<file path="src/rtl/ctrl_pkg.sv">
// Shared definitions for the six-instruction processor: FSM states,
// opcodes and ALU operation selects used by control, ALU and datapath.
package ctrl_pkg;

  typedef enum logic [3:0] {
    S_INIT   = 4'd0,
    S_FETCH  = 4'd1,
    S_DECODE = 4'd2,
    S_NOOP   = 4'd3,
    S_LOAD_A = 4'd4,
    S_LOAD_B = 4'd5,
    S_STORE  = 4'd6,
    S_ADD    = 4'd7,
    S_SUB    = 4'd8,
    S_HALT   = 4'd9
  } state_t;

  localparam logic [3:0] OP_NOOP  = 4'd0;
  localparam logic [3:0] OP_STORE = 4'd1;
  localparam logic [3:0] OP_LOAD  = 4'd2;
  localparam logic [3:0] OP_ADD   = 4'd3;
  localparam logic [3:0] OP_SUB   = 4'd4;
  localparam logic [3:0] OP_HALT  = 4'd5;

  localparam logic [2:0] ALU_ADD   = 3'd0;
  localparam logic [2:0] ALU_SUB   = 3'd1;
  localparam logic [2:0] ALU_PASSA = 3'd2;
  localparam logic [2:0] ALU_XOR   = 3'd3;
  localparam logic [2:0] ALU_OR    = 3'd4;
  localparam logic [2:0] ALU_AND   = 3'd5;
  localparam logic [2:0] ALU_INC   = 3'd6;

  // Maps an opcode to the first execute state; anything unknown runs as NOOP.
  function automatic state_t decode_op(input logic [3:0] op);
    case (op)
      OP_STORE: return S_STORE;
      OP_LOAD:  return S_LOAD_A;
      OP_ADD:   return S_ADD;
      OP_SUB:   return S_SUB;
      OP_HALT:  return S_HALT;
      default:  return S_NOOP;
    endcase
  endfunction

endpackage

</file>
<file path="src/rtl/pc_reg.sv">
// Program counter register: synchronous clear, increment enable,
// wraps modulo 2^PC_W.
module pc_reg #(
  parameter int PC_W = 7
) (
  input  logic            clk,
  input  logic            clr,
  input  logic            inc,
  output logic [PC_W-1:0] pc
);

  // Clear wins over increment so reset always returns the PC to zero.
  always_ff @(posedge clk) begin
    if (clr) begin
      pc <= '0;
    end else if (inc) begin
      pc <= pc + PC_W'(1);
    end
  end

endmodule

</file>
<file path="src/rtl/control_unit.sv">
// Sequencing controller: holds PC and IR, fetches and decodes 16-bit
// instructions and drives memory, register-file and ALU control lines.
module control_unit
  import ctrl_pkg::*;
#(
  parameter int PC_W = 7
) (
  input  logic            Clk,
  input  logic            Reset,
  input  logic [15:0]     Instr,
  output logic [PC_W-1:0] PC_Addr,
  output logic [7:0]      D_Addr,
  output logic            D_Wr,
  output logic            RF_s,
  output logic [3:0]      RF_W_Addr,
  output logic            RF_W_en,
  output logic [3:0]      RF_Ra_Addr,
  output logic [3:0]      RF_Rb_Addr,
  output logic [2:0]      ALU_s0,
  output logic [3:0]      State,
  output logic            Halted
);

  state_t          state;
  state_t          next_state;
  logic [15:0]     ir;
  logic [PC_W-1:0] pc;
  logic            d_wr_raw;
  logic            rf_w_en_raw;

  pc_reg #(.PC_W(PC_W)) u_pc (
    .clk (Clk),
    .clr (Reset),
    .inc (state == S_FETCH),
    .pc  (pc)
  );

  // State register and instruction latch; IR captures ROM data in FETCH.
  always_ff @(posedge Clk) begin
    if (Reset) begin
      state <= S_INIT;
      ir    <= '0;
    end else begin
      state <= next_state;
      if (state == S_FETCH) begin
        ir <= Instr;
      end
    end
  end

  // Next-state logic: fetch/decode loop, LOAD takes two execute cycles, HALT sticks.
  always_comb begin
    next_state = state;
    case (state)
      S_INIT:   next_state = S_FETCH;
      S_FETCH:  next_state = S_DECODE;
      S_DECODE: next_state = decode_op(ir[15:12]);
      S_LOAD_A: next_state = S_LOAD_B;
      S_HALT:   next_state = S_HALT;
      S_NOOP, S_LOAD_B, S_STORE, S_ADD, S_SUB: next_state = S_FETCH;
      default:  next_state = S_INIT;
    endcase
  end

  // Moore output decode from the state register and IR fields.
  always_comb begin
    D_Addr      = '0;
    d_wr_raw    = 1'b0;
    RF_s        = 1'b0;
    RF_W_Addr   = '0;
    rf_w_en_raw = 1'b0;
    RF_Ra_Addr  = '0;
    RF_Rb_Addr  = '0;
    ALU_s0      = ALU_ADD;
    Halted      = 1'b0;
    case (state)
      S_LOAD_A: begin
        D_Addr = ir[11:4];
        RF_s   = 1'b1;
      end
      S_LOAD_B: begin
        D_Addr      = ir[11:4];
        RF_s        = 1'b1;
        RF_W_Addr   = ir[3:0];
        rf_w_en_raw = 1'b1;
      end
      S_STORE: begin
        D_Addr     = ir[11:4];
        RF_Ra_Addr = ir[3:0];
        ALU_s0     = ALU_PASSA;
        d_wr_raw   = 1'b1;
      end
      S_ADD, S_SUB: begin
        RF_Ra_Addr  = ir[11:8];
        RF_Rb_Addr  = ir[7:4];
        RF_W_Addr   = ir[3:0];
        rf_w_en_raw = 1'b1;
        ALU_s0      = (state == S_ADD) ? ALU_ADD : ALU_SUB;
      end
      S_HALT: begin
        Halted = 1'b1;
      end
      default: begin
      end
    endcase
  end

  // Write strobes are masked by Reset so an in-flight write never commits.
  assign D_Wr    = d_wr_raw & ~Reset;
  assign RF_W_en = rf_w_en_raw & ~Reset;
  assign PC_Addr = pc;
  assign State   = state;

endmodule

</file>
<file path="config.mk">
export PLATFORM = ihp-sg13g2
export DESIGN_NAME = control_unit
export DESIGN_NICKNAME = d
export VERILOG_FILES = /design/src/rtl/ctrl_pkg.sv /design/src/rtl/pc_reg.sv /design/src/rtl/control_unit.sv
export SDC_FILE = /design/constraint.sdc
export NUM_CORES = 1
export LEC_CHECK = 0
export ABC_AREA = 1
export ABC_CLOCK_PERIOD_IN_PS = 1300
export BUFFER_PORTS_ARGS = -buffer_cell sg13g2_buf_2
export CORE_UTILIZATION = 50
export DETAILED_ROUTE_END_ITERATION = 10
export PLACE_DENSITY = 0.8
export SKIP_LAST_GASP = 1
export SLEW_MARGIN = 20
export SYNTH_ARGS = -nofsm -noshare
export SYNTH_HDL_FRONTEND = slang
export SYNTH_SLANG_ARGS = --single-unit
</file>
<file path="constraint.sdc">
create_clock -name Clk -period 1.3 [get_ports Clk]
set_clock_uncertainty 0.2 [all_clocks]
set_input_delay 0.065 -clock Clk [delete_from_list [all_inputs] [get_ports Clk]]
set_output_delay 0.065 -clock Clk [all_outputs]
set_load 0.05 [all_outputs]
</file>
# Word-level counts from Yosys, hierarchy flattened
# Index checks and enable logic that the tools add are counted.
[word_totals]
regBits = 27
out_inout_bits = 38
elab_cells = 39
[classes]
addsub = 1
eq_ne = 14
muxes = 12
n_bitwise = 3
reduce_logical = 6
[ops]
columns = ["cell", "n"]
rows = [
  ["4-bit case mux with 5 select lines", 2],
  ["4-bit by 3-bit equality test with 1-bit output (second input constant)", 6],
  ["4-bit by 2-bit equality test with 1-bit output (second input constant)", 4],
  ["4-bit by 1-bit equality test with 1-bit output (second input constant)", 2],
  ["4-bit equality test (second input constant)", 2],
  ["4-bit 2-to-1 mux", 2],
  ["8-bit 2-to-1 mux", 1],
  ["4-bit case mux with 2 select lines", 1],
  ["7-bit by 1-bit adder with 7-bit output (second input constant)", 1],
  ["3-bit OR reduction", 2],
  ["6-bit OR reduction", 1],
  ["1-bit 2-to-1 mux", 5],
  ["4-bit logical NOT", 1],
  ["2-bit case mux with 2 select lines", 1],
  ["2-bit OR reduction", 2],
  ["1-bit bitwise AND", 2],
  ["1-bit inverter", 1],
]

# Logic depth before layout (Yosys ltp)
# Gate-level depths: netlist of the first run.
[depth]
depth_word = 4
mapped_depth = 7
depth_no_buf = 7

# Modules after synthesis
# Synthesis of the first run repeated with hierarchy kept, for this count alone.
[hier_totals]
hier_cells = 190
hier_area_um2 = 2656.2
[by_module_without_submodules]
columns = ["mod", "n_inst", "cells_per_inst", "area_each_um2"]
rows = [
  ["control_unit", 1, 149, 2043.0],
  ["pc_reg", 1, 41, 613.3],
]

# Worst setup path before layout of the first run
# No wires, ideal clock.
[synth_path]
path_kind = "register to output"
from = "register state[2] (netlist: State[2])"
to = "output RF_Ra_Addr[0]"
t_arrival_ns = 1.759
t_required_ns = 1.035
path_slack_ns = -0.724
stages_incl_launch_ff = 7
n_path_buf = 0
path_cell_list = "dfrbpq_1 -> inv_1 -> nor2_2 -> inv_1 -> nor3_1 -> inv_1 -> o21ai_1"
[synth_via]
elab_chain_len = 3
word_cells_on_any_way = 5
[synth_rtl]
columns = ["item", "line", "rtl"]
rows = [
  ["start, declared", "control_unit.sv:24", "state_t state;"],
  ["start signal, assigned", "control_unit.sv:44", "state <= next_state;"],
  ["4-bit by 3-bit equality test with 1-bit output or 4-bit equality test (tied branches)", "control_unit.sv:76", "case (state)"],
  ["2-bit OR reduction", "n/a", ""],
  ["4-bit case mux with 2 select lines (*)", "control_unit.sv:76", ""],
  ["end, declared", "control_unit.sv:17", "output logic [3:0] RF_Ra_Addr,"],
]
# Every way passes the cells marked *; elsewhere a longest branch is shown, timed or not.

# Worst setup path after layout of the first run
[layout_path]
from = "register state[0] (netlist: State[0])"
to = "output RF_W_Addr[3]"
[layout_via]
elab_chain_len = 3
word_cells_on_any_way = 5
[layout_rtl]
columns = ["item", "line", "rtl"]
rows = [
  ["4-bit by 3-bit equality test with 1-bit output or 4-bit equality test (tied branches)", "control_unit.sv:76", ""],
  ["3-bit OR reduction (no source line) (*)", "n/a", ""],
  ["4-bit 2-to-1 mux (*)", "control_unit.sv:76", ""],
  ["end, declared", "control_unit.sv:15", "output logic [3:0] RF_W_Addr,"],
]
# Marked as above.

==> flow_summary.json, run 1 <==
{
  "syn-cell-area_um2": 2564,
  "cts_buffer_depth": 2,
  "violations": "setup timing",
  "drt_first_iter_violations": 110,
  "regToRegEndpoint": "ir[10]",
  "nNetsFinal": 327,
  "routed_wl_um": 7043,
  "worstSetupStartpointType": "flop",
  "crit_path_max_fanout": 7,
  "synth_cell_types": 20,
  "synth_comb_area_leader": "simple AND/OR/NAND/NOR gates",
  "synth_cells": 182,
  "hold_violations": 0,
  "period_minus_slack_ns": 1.407,
  "synth-xor-area-share_pct": 0,
  "final_core_util_pct": 85.55,
  "overflow": 0,
  "peakVddDrop_mv": 6.363,
  "dr.pass1.iters": 4,
  "power.total_mw": 2.405,
  "final-max-slew-violation-count": 0,
  "cts_max_level": 2,
  "rr_worst_depth": 8,
  "yosysWarnings": 1,
  "vias": 1660,
  "min_period_over_period_pct": 108.2,
  "muxShareOfSynthArea_pct": 0,
  "drv_fanout": 0,
  "powerDensity_nw_per_um2": 581.5,
  "grt_start_max_net_pins": 9,
  "grt_use_total_pct": 7.439,
  "yosysSeqAreaShare_pct": 51.59,
  "dp_hpwl_um": 4175,
  "cp.required_ns": 1.03,
  "synth_simple_gate_area_share_pct": 23.28,
  "final_layout_size_suffix_gt1_share_pct": 32.58,
  "synthTopCellsByArea": "dfrbpq_1, o21ai_1, nor2_1, a21oi_1, inv_1",
  "crit_arrival_ns": 1.14,
  "gp_congestion": 0.4817,
  "largest_register_ffs": 16,
  "clock-root-buffer": "buf_4",
  "diodes": 0,
  "start_util_pct": 53.04,
  "hold_end": "ir[12]",
  "worstSetupEndpointType": "output port",
  "synth_top_cell_by_area": "dfrbpq_1",
  "area_growth_pct": 61.29,
  "viasPerCell": 5.355,
  "crit_family": "buffers and inverters",
  "numCtsBuffers": 5,
  "grt_pass1_wl_um": 9259,
  "drc_errors": 0,
  "status": "complete, but fails checks",
  "die_h_um": 106.6,
  "synth_seq_cells": 27,
  "die_x_um": 106.6,
  "pin_count": 56,
  "cpMaxStageDelayCell": "dfrbpq_2",
  "cts_tree": "built",
  "tightestPinTransition_ns": 0.1915,
  "clk_pin_slew_worst_paths_ns": 0.05,
  "timing.fmax_mhz": 710.9,
  "finish.instance_area_um2": 4135,
  "setup_viol": 11,
  "crit_buf_inv": 4,
  "min_path_cells": 2,
  "relSlewSlack_pct": 92.36,
  "timing.final.ws_setup_ns": -0.1067,
  "crit_chain": "inv_1 > nand3_1 > buf_1 > inv_2 > a21oi_2 > nor2_2 > buf_4",
  "postSynthAreaPerCell_um2": 14.09,
  "max_stage_delay_ns": 0.23,
  "detail-route-antenna-nets": 0,
  "min_from": "ir[12]",
  "crit_type": "flop to output port",
  "regArea_um2": 1330,
  "wl_per_cell_um": 22.72,
  "n_tap_cell": 0,
  "coreArea_um2": 4834,
  "fp-row-count": 18,
  "fill_cells": 156,
  "port_buffers": 54,
  "antenna_found_initial": 0,
  "regToRegSetupSlack_ns": 0.05,
  "clkLatencyLatePin_ns": 0.19,
  "synth_compound_area_share_pct": 15.92,
  "placed_cell_area_um2": 3297,
  "die_area_um2": 11360,
  "final_common_cell": "buf_2",
  "cap_violations": 0,
  "layout.cells.most_common_list": "buf_2, tiehi, buf_1, o21ai_1",
  "multi_input_area_um2": 1087,
  "netlist.area_leader.share_pct": 51.59,
  "r2r-start": "State[3]",
  "setup_tns_ns": -0.4700,
  "p_leak_nw": 86.81,
  "clock_sinks": 27,
  "rsz0062_at_grt": "yes",
  "hp-class": "flop to flop",
  "grt_pass1_vias": 1542
}
synthesized netlist by cell type (all sizes together):
cell and number:
nand2 16, inv 27, buf 8, o21ai 24, nor2b 3, a21oi 21
nor2 31, dfrbpq 27, tiehi 1, nand3b 1, nand4 1, nand2b 3
tielo 1, and2 2, nor3 7, nand3 9
power breakdown:
group,switching [mW],internal [mW]
combinational,0.413,0.247
sequential,0.0601,1.35
clock,0.177,0.162
how the worst max path moves through the flow:
stage / startpoint / to / slack, ns / depth (start not counted)
floorplan: State[2] / RF_Ra_Addr[0] / -0.26 / 6
global placement: State[1] / ir[6] / 0.07 / 6
detailed placement: State[1] / ir[6] / 0.04 / 6
CTS: State[0] / RF_W_Addr[1] / -0.05 / 6
global route: State[0] / RF_W_Addr[3] / -0.22 / 7
finish: State[0] / RF_W_Addr[3] / -0.11 / 7
layout make-up:
cell class	instances	area share [%]
Tie cell	28	4.914
Clock inverter	1	0.1316
Multi-Input combinational cell	118	26.28
Sequential cell	27	32.16
Inverter	27	3.949
Clock buffer	7	2.106
Timing Repair Buffer	102	30.45
layer usage:
| layer | vias up | part of all wire [%] | wire [um] | global-route usage [%] |
|---|---|---|---|---|
| Metal1 | 832 | - | - | - |
| Metal2 | 762 | 55 | 3851 | 19.93 |
| Metal3 | 66 | 39 | 2712 | 10.93 |
| Metal4 | 0 | 6.8 | 479 | 0 |
| Metal5 | - | 0 | 0 | 0 |
cells by family (layout without fill, tap and decap cells):
group,after synthesis,after routing
other,2,28
buffers and inverters,35,137
AND/OR/NAND/NOR,73,73
AO/OA/AOI/OAI,45,45
flip-flops,27,27
worst register-to-register path, stage by stage (launching register included):
cell and delay, ns:
dfrbpq_2 0.23, inv_1 0.06, nand3_1 0.10, buf_2 0.11
buf_8 0.08, buf_1 0.08, buf_1 0.10, o21ai_1 0.13
a21oi_1 0.05
metrics by stage:
stage               hold slack [ns]  worst slack, ns  instances
floorplan                  -0.07641          -0.2610        208
global placement            0.06622          0.07476        266
detailed placement          0.06493          0.04127        266
CTS                          0.1111         -0.05398        296
global route                 0.1552          -0.2201        310
finish                       0.1146          -0.1067        310
what timing repair did:
action,in CTS,in global routing
setup endpoints to repair,22,39
setup buffers,5,15
gates resized for setup,2,54
hold buffers,17,0
hold endpoints to repair,20,0
pin swaps,5,10
(Power assumes the default switching activity.)
==> run 2: changes to the inputs <==
REMOVE_ABC_BUFFERS = 1   (was not set)
==> flow_summary.json, run 2 (synthesis gave the netlist of run 1 again) <==
{
  "relSlewSlack_pct": 92.70,
  "cts_tree": "built",
  "die_x_um": 106.6,
  "numPlacedInstances": 266,
  "status": "complete, but fails checks",
  "n_tap_cell": 0,
  "dr.pass1.iters": 4,
  "die_area_um2": 11360,
  "viasPerCell": 5.593,
  "hp-class": "flop to flop",
  "final_layout_size_suffix_gt1_share_pct": 34.68,
  "pin_count": 56,
  "fill_cells": 153,
  "tightestPinTransition_ns": 0.1830,
  "fp-row-count": 18,
  "cp.required_ns": 1.03,
  "detail-route-antenna-nets": 0,
  "timing.fmax_mhz": 695.2,
  "grt_pass1_wl_um": 8985,
  "seqPwrFrac_pct": 59.0,
  "diodes": 0,
  "final_core_util_pct": 84.76,
  "numCtsBuffers": 5,
  "grt_use_total_pct": 7.373,
  "grt_start_max_net_pins": 9,
  "largest_register_ffs": 16,
  "clock-root-buffer": "buf_4",
  "start_util_pct": 53.04,
  "area_growth_pct": 59.80,
  "clock_sinks": 27,
  "pwr-share-comb_pct": 27.1,
  "hold_violations": 0,
  "clk_pin_slew_worst_paths_ns": 0.05,
  "cap_violations": 0,
  "power.switching_mw": 0.6636,
  "internal-power_mw": 1.724,
  "final-max-slew-violation-count": 0,
  "clkLatencyLatePin_ns": 0.19,
  "power.total_mw": 2.388,
  "antenna_found_initial": 0,
  "port_buffers": 54,
  "crit_path_max_fanout": 7,
  "setup_viol": 14,
  "drt_first_iter_violations": 147,
  "overflow": 0,
  "drv_fanout": 0,
  "switching_share_pct": 27.79,
  "gp_congestion": 0.4968,
  "violations": "setup timing",
  "wl_per_cell_um": 25.10,
  "worstSetupEndpointType": "output port",
  "powerDensity_nw_per_um2": 582.9,
  "grt_pass1_vias": 1458,
  "timing.final.ws_setup_ns": -0.1383,
  "coreArea_um2": 4834,
  "cts_max_level": 2,
  "fin_hold_ws_ns": 0.1101,
  "crit_type": "flop to output port",
  "vias": 1661,
  "crit_arrival_ns": 1.17,
  "dp_hpwl_um": 4343,
  "min_period_over_period_pct": 110.6,
  "p_leak_nw": 91.72,
  "period_minus_slack_ns": 1.438,
  "setup_tns_ns": -0.7387,
  "layout.cells.most_common_list": "buf_2, tiehi, dfrbpq_1, o21ai_1, inv_1",
  "rsz0062_at_grt": "yes",
  "worstSetupStartpointType": "flop",
  "drc_errors": 0,
  "final_common_cell": "buf_2",
  "p_clk_share_pct": 13.9,
  "die_h_um": 106.6,
  "routed_wl_um": 7456,
  "finalNonFillerCells": 297,
  "nNetsFinal": 316,
  "cts_buffer_depth": 2,
  "peakVddDrop_mv": 4.549
}
==> run 2: per-stage QoR <==
step / area [um2] / setup WS [ns]
global route: 4097 / -0.1992
global placement: 3273 / 0.1061
floorplan: 2678 / -0.7483
detailed placement: 3273 / 0.04280
CTS: 3720 / 0.0002371
finish: 4097 / -0.1383
==> run 2: worst max-delay path, cell delays in order (launching register included) <==
cell and delay (ns):
dfrbpq_2 0.24, inv_2 0.07, nand3_1 0.17, nand2_2 0.16, nand2_1 0.11, o21ai_1 0.07, buf_4 0.16
==> run 2: layout make-up <==
cell class / count / area (um2) / share of cell area (%)
tie cells: 28 / 203.2 / 4.960
clock inverters: 1 / 5.443 / 0.1329
multi-input cells: 118 / 1090 / 26.62
repair buffers: 91 / 1239 / 30.25
clock buffers: 5 / 72.58 / 1.771
flip-flops and latches: 27 / 1328 / 32.42
inverters: 27 / 157.9 / 3.853
==> run 2: repair_timing <==
| action | 4_1_cts | 5_1_grt |
|---|---|---|
| endpoints found under the hold margin | 20 | 0 |
| resized for setup | 14 | 63 |
| setup buffers | 6 | 3 |
| hold buffers | 17 | 0 |
| endpoints found under the setup margin | 22 | 31 |
| pin swaps | 3 | 7 |
==> run 2: final timing paths <==
path                                from            end  slack, ns  depth (start not counted)
worst min register to register    ir[12]         ir[12]       0.11                          2
worst max-delay path            State[0]  RF_Ra_Addr[3]      -0.14                          6
worst max register to register  State[2]         ir[10]       0.06                          8
worst min-delay path              ir[12]         ir[12]       0.11                          2
==> run 2: per-layer routing <==
layer / part of all wire, % / vias up / global-route usage, % / routed length (um)
Metal1: - / 806 / - / -
Metal2: 53 / 747 / 20.71 / 3951
Metal3: 36 / 108 / 10.11 / 2662
Metal4: 11 / 0 / 0 / 842
Metal5: 0 / - / 0 / 0
==> run 2: power groups by stage <==
| stage | clock, mW | sequential (mW) | combinational [mW] |
|---|---|---|---|
| after global placement | 0 | 1.40 | 0.506 |
| after floorplan | 0 | 1.46 | 0.281 |
| after detailed placement | 0 | 1.41 | 0.516 |
| final | 0.331 | 1.41 | 0.647 |
| after global routing | 0.372 | 1.42 | 0.701 |
| after CTS | 0.328 | 1.40 | 0.558 |
==> run 3: changes to the inputs <==
CORE_UTILIZATION = 51   (was 50)
PLACE_DENSITY = 0.81   (was 0.8)
SYNTH_HIERARCHICAL = 1   (was not set)
==> flow_summary.json, run 3 <==
{
  "final_layout_size_suffix_gt1_share_pct": 32.91,
  "routed_wl_um": 7056,
  "clock_sinks": 27,
  "area_growth_pct": 56.97,
  "cts_buffer_depth": 2,
  "period_minus_slack_ns": 1.400,
  "final-max-slew-violation-count": 0,
  "numCtsBuffers": 5,
  "diodes": 0,
  "start_util_pct": 54.59,
  "status": "complete, but fails checks",
  "crit_path_max_fanout": 4,
  "regToRegEndpoint": "ir[5]",
  "yosysWarnings": 4,
  "n_tap_cell": 0,
  "pin_count": 56,
  "overflow": 0,
  "timing.fmax_mhz": 714.5,
  "min_path_cells": 2,
  "dp_hpwl_um": 4732,
  "drc_errors": 0,
  "rr_worst_depth": 7,
  "detail-route-antenna-nets": 0,
  "tightestPinTransition_ns": 0.1990,
  "power.total_mw": 2.343,
  "postSynthAreaPerCell_um2": 13.98,
  "grt_pass1_vias": 1603,
  "nNetsFinal": 332,
  "synth_common_cells": "inv_1, dfrbpq_1, a21oi_1",
  "final_common_cell": "buf_2",
  "min_from": "ir[14]",
  "synth_cells": 190,
  "grt_pass1_wl_um": 10160,
  "cts_tree": "built",
  "port_buffers": 54,
  "worstSetupStartpointType": "flop",
  "finalNonFillerCells": 313,
  "clock-root-buffer": "buf_4",
  "coreArea_um2": 4866,
  "synth_top_cell_by_area": "dfrbpq_1",
  "die_h_um": 107.2,
  "numPlacedInstances": 279,
  "fin_hold_ws_ns": 0.1145,
  "timing.final.ws_setup_ns": -0.09965,
  "die_x_um": 107.2,
  "grt_start_max_net_pins": 9,
  "viasPerCell": 5.371,
  "worstSetupEndpointType": "output port",
  "crit_arrival_ns": 1.13,
  "antenna_found_initial": 0,
  "hold_end": "ir[14]",
  "setup_viol": 13,
  "metal4_wirelength_um": 307,
  "synth_seq_cells": 27,
  "vias": 1681,
  "fp-row-count": 18,
  "relSlewSlack_pct": 92.06,
  "r2r-start": "State[2]",
  "violations": "setup timing",
  "clk_pin_slew_worst_paths_ns": 0.05,
  "die_area_um2": 11490,
  "grt_use_total_pct": 8.255,
  "drt_first_iter_violations": 94,
  "yosysMostFrequentCell": "inv_1",
  "drv_fanout": 0,
  "gp_congestion": 0.5184,
  "regToRegSetupSlack_ns": 0.03,
  "rsz0062_at_grt": "yes",
  "hp-class": "flop to flop",
  "wl_per_cell_um": 22.54,
  "cts_max_level": 2,
  "powerDensity_nw_per_um2": 561.9,
  "p_leak_nw": 85.56,
  "synthTopCellsByArea": "dfrbpq_1, a21oi_1, o21ai_1, inv_1, nor2_1",
  "hold_violations": 0,
  "layout.cells.most_common_list": "buf_2, inv_1, tiehi, o21ai_1, dfrbpq_1",
  "largest_register_ffs": 16,
  "cp.required_ns": 1.03,
  "synth_cell_types": 23,
  "netlist.area_leader.share_pct": 49.80,
  "dr.pass1.iters": 4,
  "fill_cells": 166,
  "min_period_over_period_pct": 107.7,
  "clkLatencyLatePin_ns": 0.20,
  "ys.flop_type": "dfrbpq_1",
  "route.metal3.wl_um": 2774,
  "syn-cell-area_um2": 2656,
  "wl_metal2_um": 3975,
  "cap_violations": 0,
  "yosysSeqAreaShare_pct": 49.80,
  "crit_type": "flop to output port",
  "peakVddDrop_mv": 6.558
}
-- run 3: kinds of logic after synthesis --
group                  count (synthesis)  share of synthesized area [%]
DFF                                   27                          49.80
and+or+nand+nor                       66                          20.63
buffers and inverters                 43                          11.07
other                                  3                         0.8197
AOI/OAI and AO/OA                     51                          17.69
-- run 3: worst max-delay path by stage --
| stage | start | to | slack [ns] | cells past startpoint |
|---|---|---|---|---|
| 2_1_floorplan | State[0] | u_pc/pc[6] | -0.91 | 7 |
| 3_3_place_gp | State[3] | ir[2] | 0.09 | 6 |
| 3_5_place_dp | State[3] | ir[8] | 0.07 | 6 |
| 4_1_cts | State[2] | RF_W_Addr[3] | -0.04 | 8 |
| 5_1_grt | State[2] | RF_Ra_Addr[1] | -0.18 | 8 |
| 6_report | State[2] | RF_Ra_Addr[2] | -0.1 | 8 |
-- run 3: per-stage QoR --
stage | TNS [ns] | setup WS [ns] | instance area [um2] | util, %
after floorplan | -17.67 | -0.9083 | 2745 | -
after global routing | -2.275 | -0.1785 | 4169 | 85.68
after detailed placement | 0 | 0.06838 | 3358 | 69.02
after CTS | -0.3290 | -0.04122 | 3970 | 81.58
after global placement | 0 | 0.09396 | 3358 | 69.02
final | -0.8984 | -0.09965 | 4169 | 85.68
-- run 3: cell type report --
type	instances	area [um2]	area share, %
clock buffers	5	72.58	1.741
clock inverters	1	5.443	0.1305
inverters	36	203.2	4.874
multi-input cells	117	1090	26.15
flip-flops and latches	27	1330	31.90
tie cells	28	203.2	4.874
repair buffers	99	1265	30.33
-- run 3: power breakdown --
group          internal (mW)  switching, mW
Combinational          0.218          0.398
Clock                  0.145          0.184
Sequential              1.34         0.0590
-- run 3: timing repair --
action / 4_1_cts / 5_1_grt
pin swaps: 4 / 5
cloned: 0 / 0
resized for setup: 36 / 36
hold buffers: 17 / 0
setup buffers: 8 / 3
setup endpoints to repair: 20 / 36
hold endpoints to repair: 23 / 0
-- run 3: critical path: stages (launching register included) --
cell and delay (ns):
dfrbpq_2 0.21, inv_2 0.04, nor2_2 0.07, buf_2 0.10, nand3_1 0.12, nand2_2 0.09
nand2_1 0.06, o21ai_1 0.06, buf_4 0.17
-- run 3: metal layers --
layer | share of wire [%] | up-vias | track usage, %
Metal1 | - | 843 | -
Metal2 | 56 | 780 | 21.98
Metal3 | 39 | 58 | 11.89
Metal4 | 4.4 | 0 | 0.4259
Metal5 | 0 | - | 0
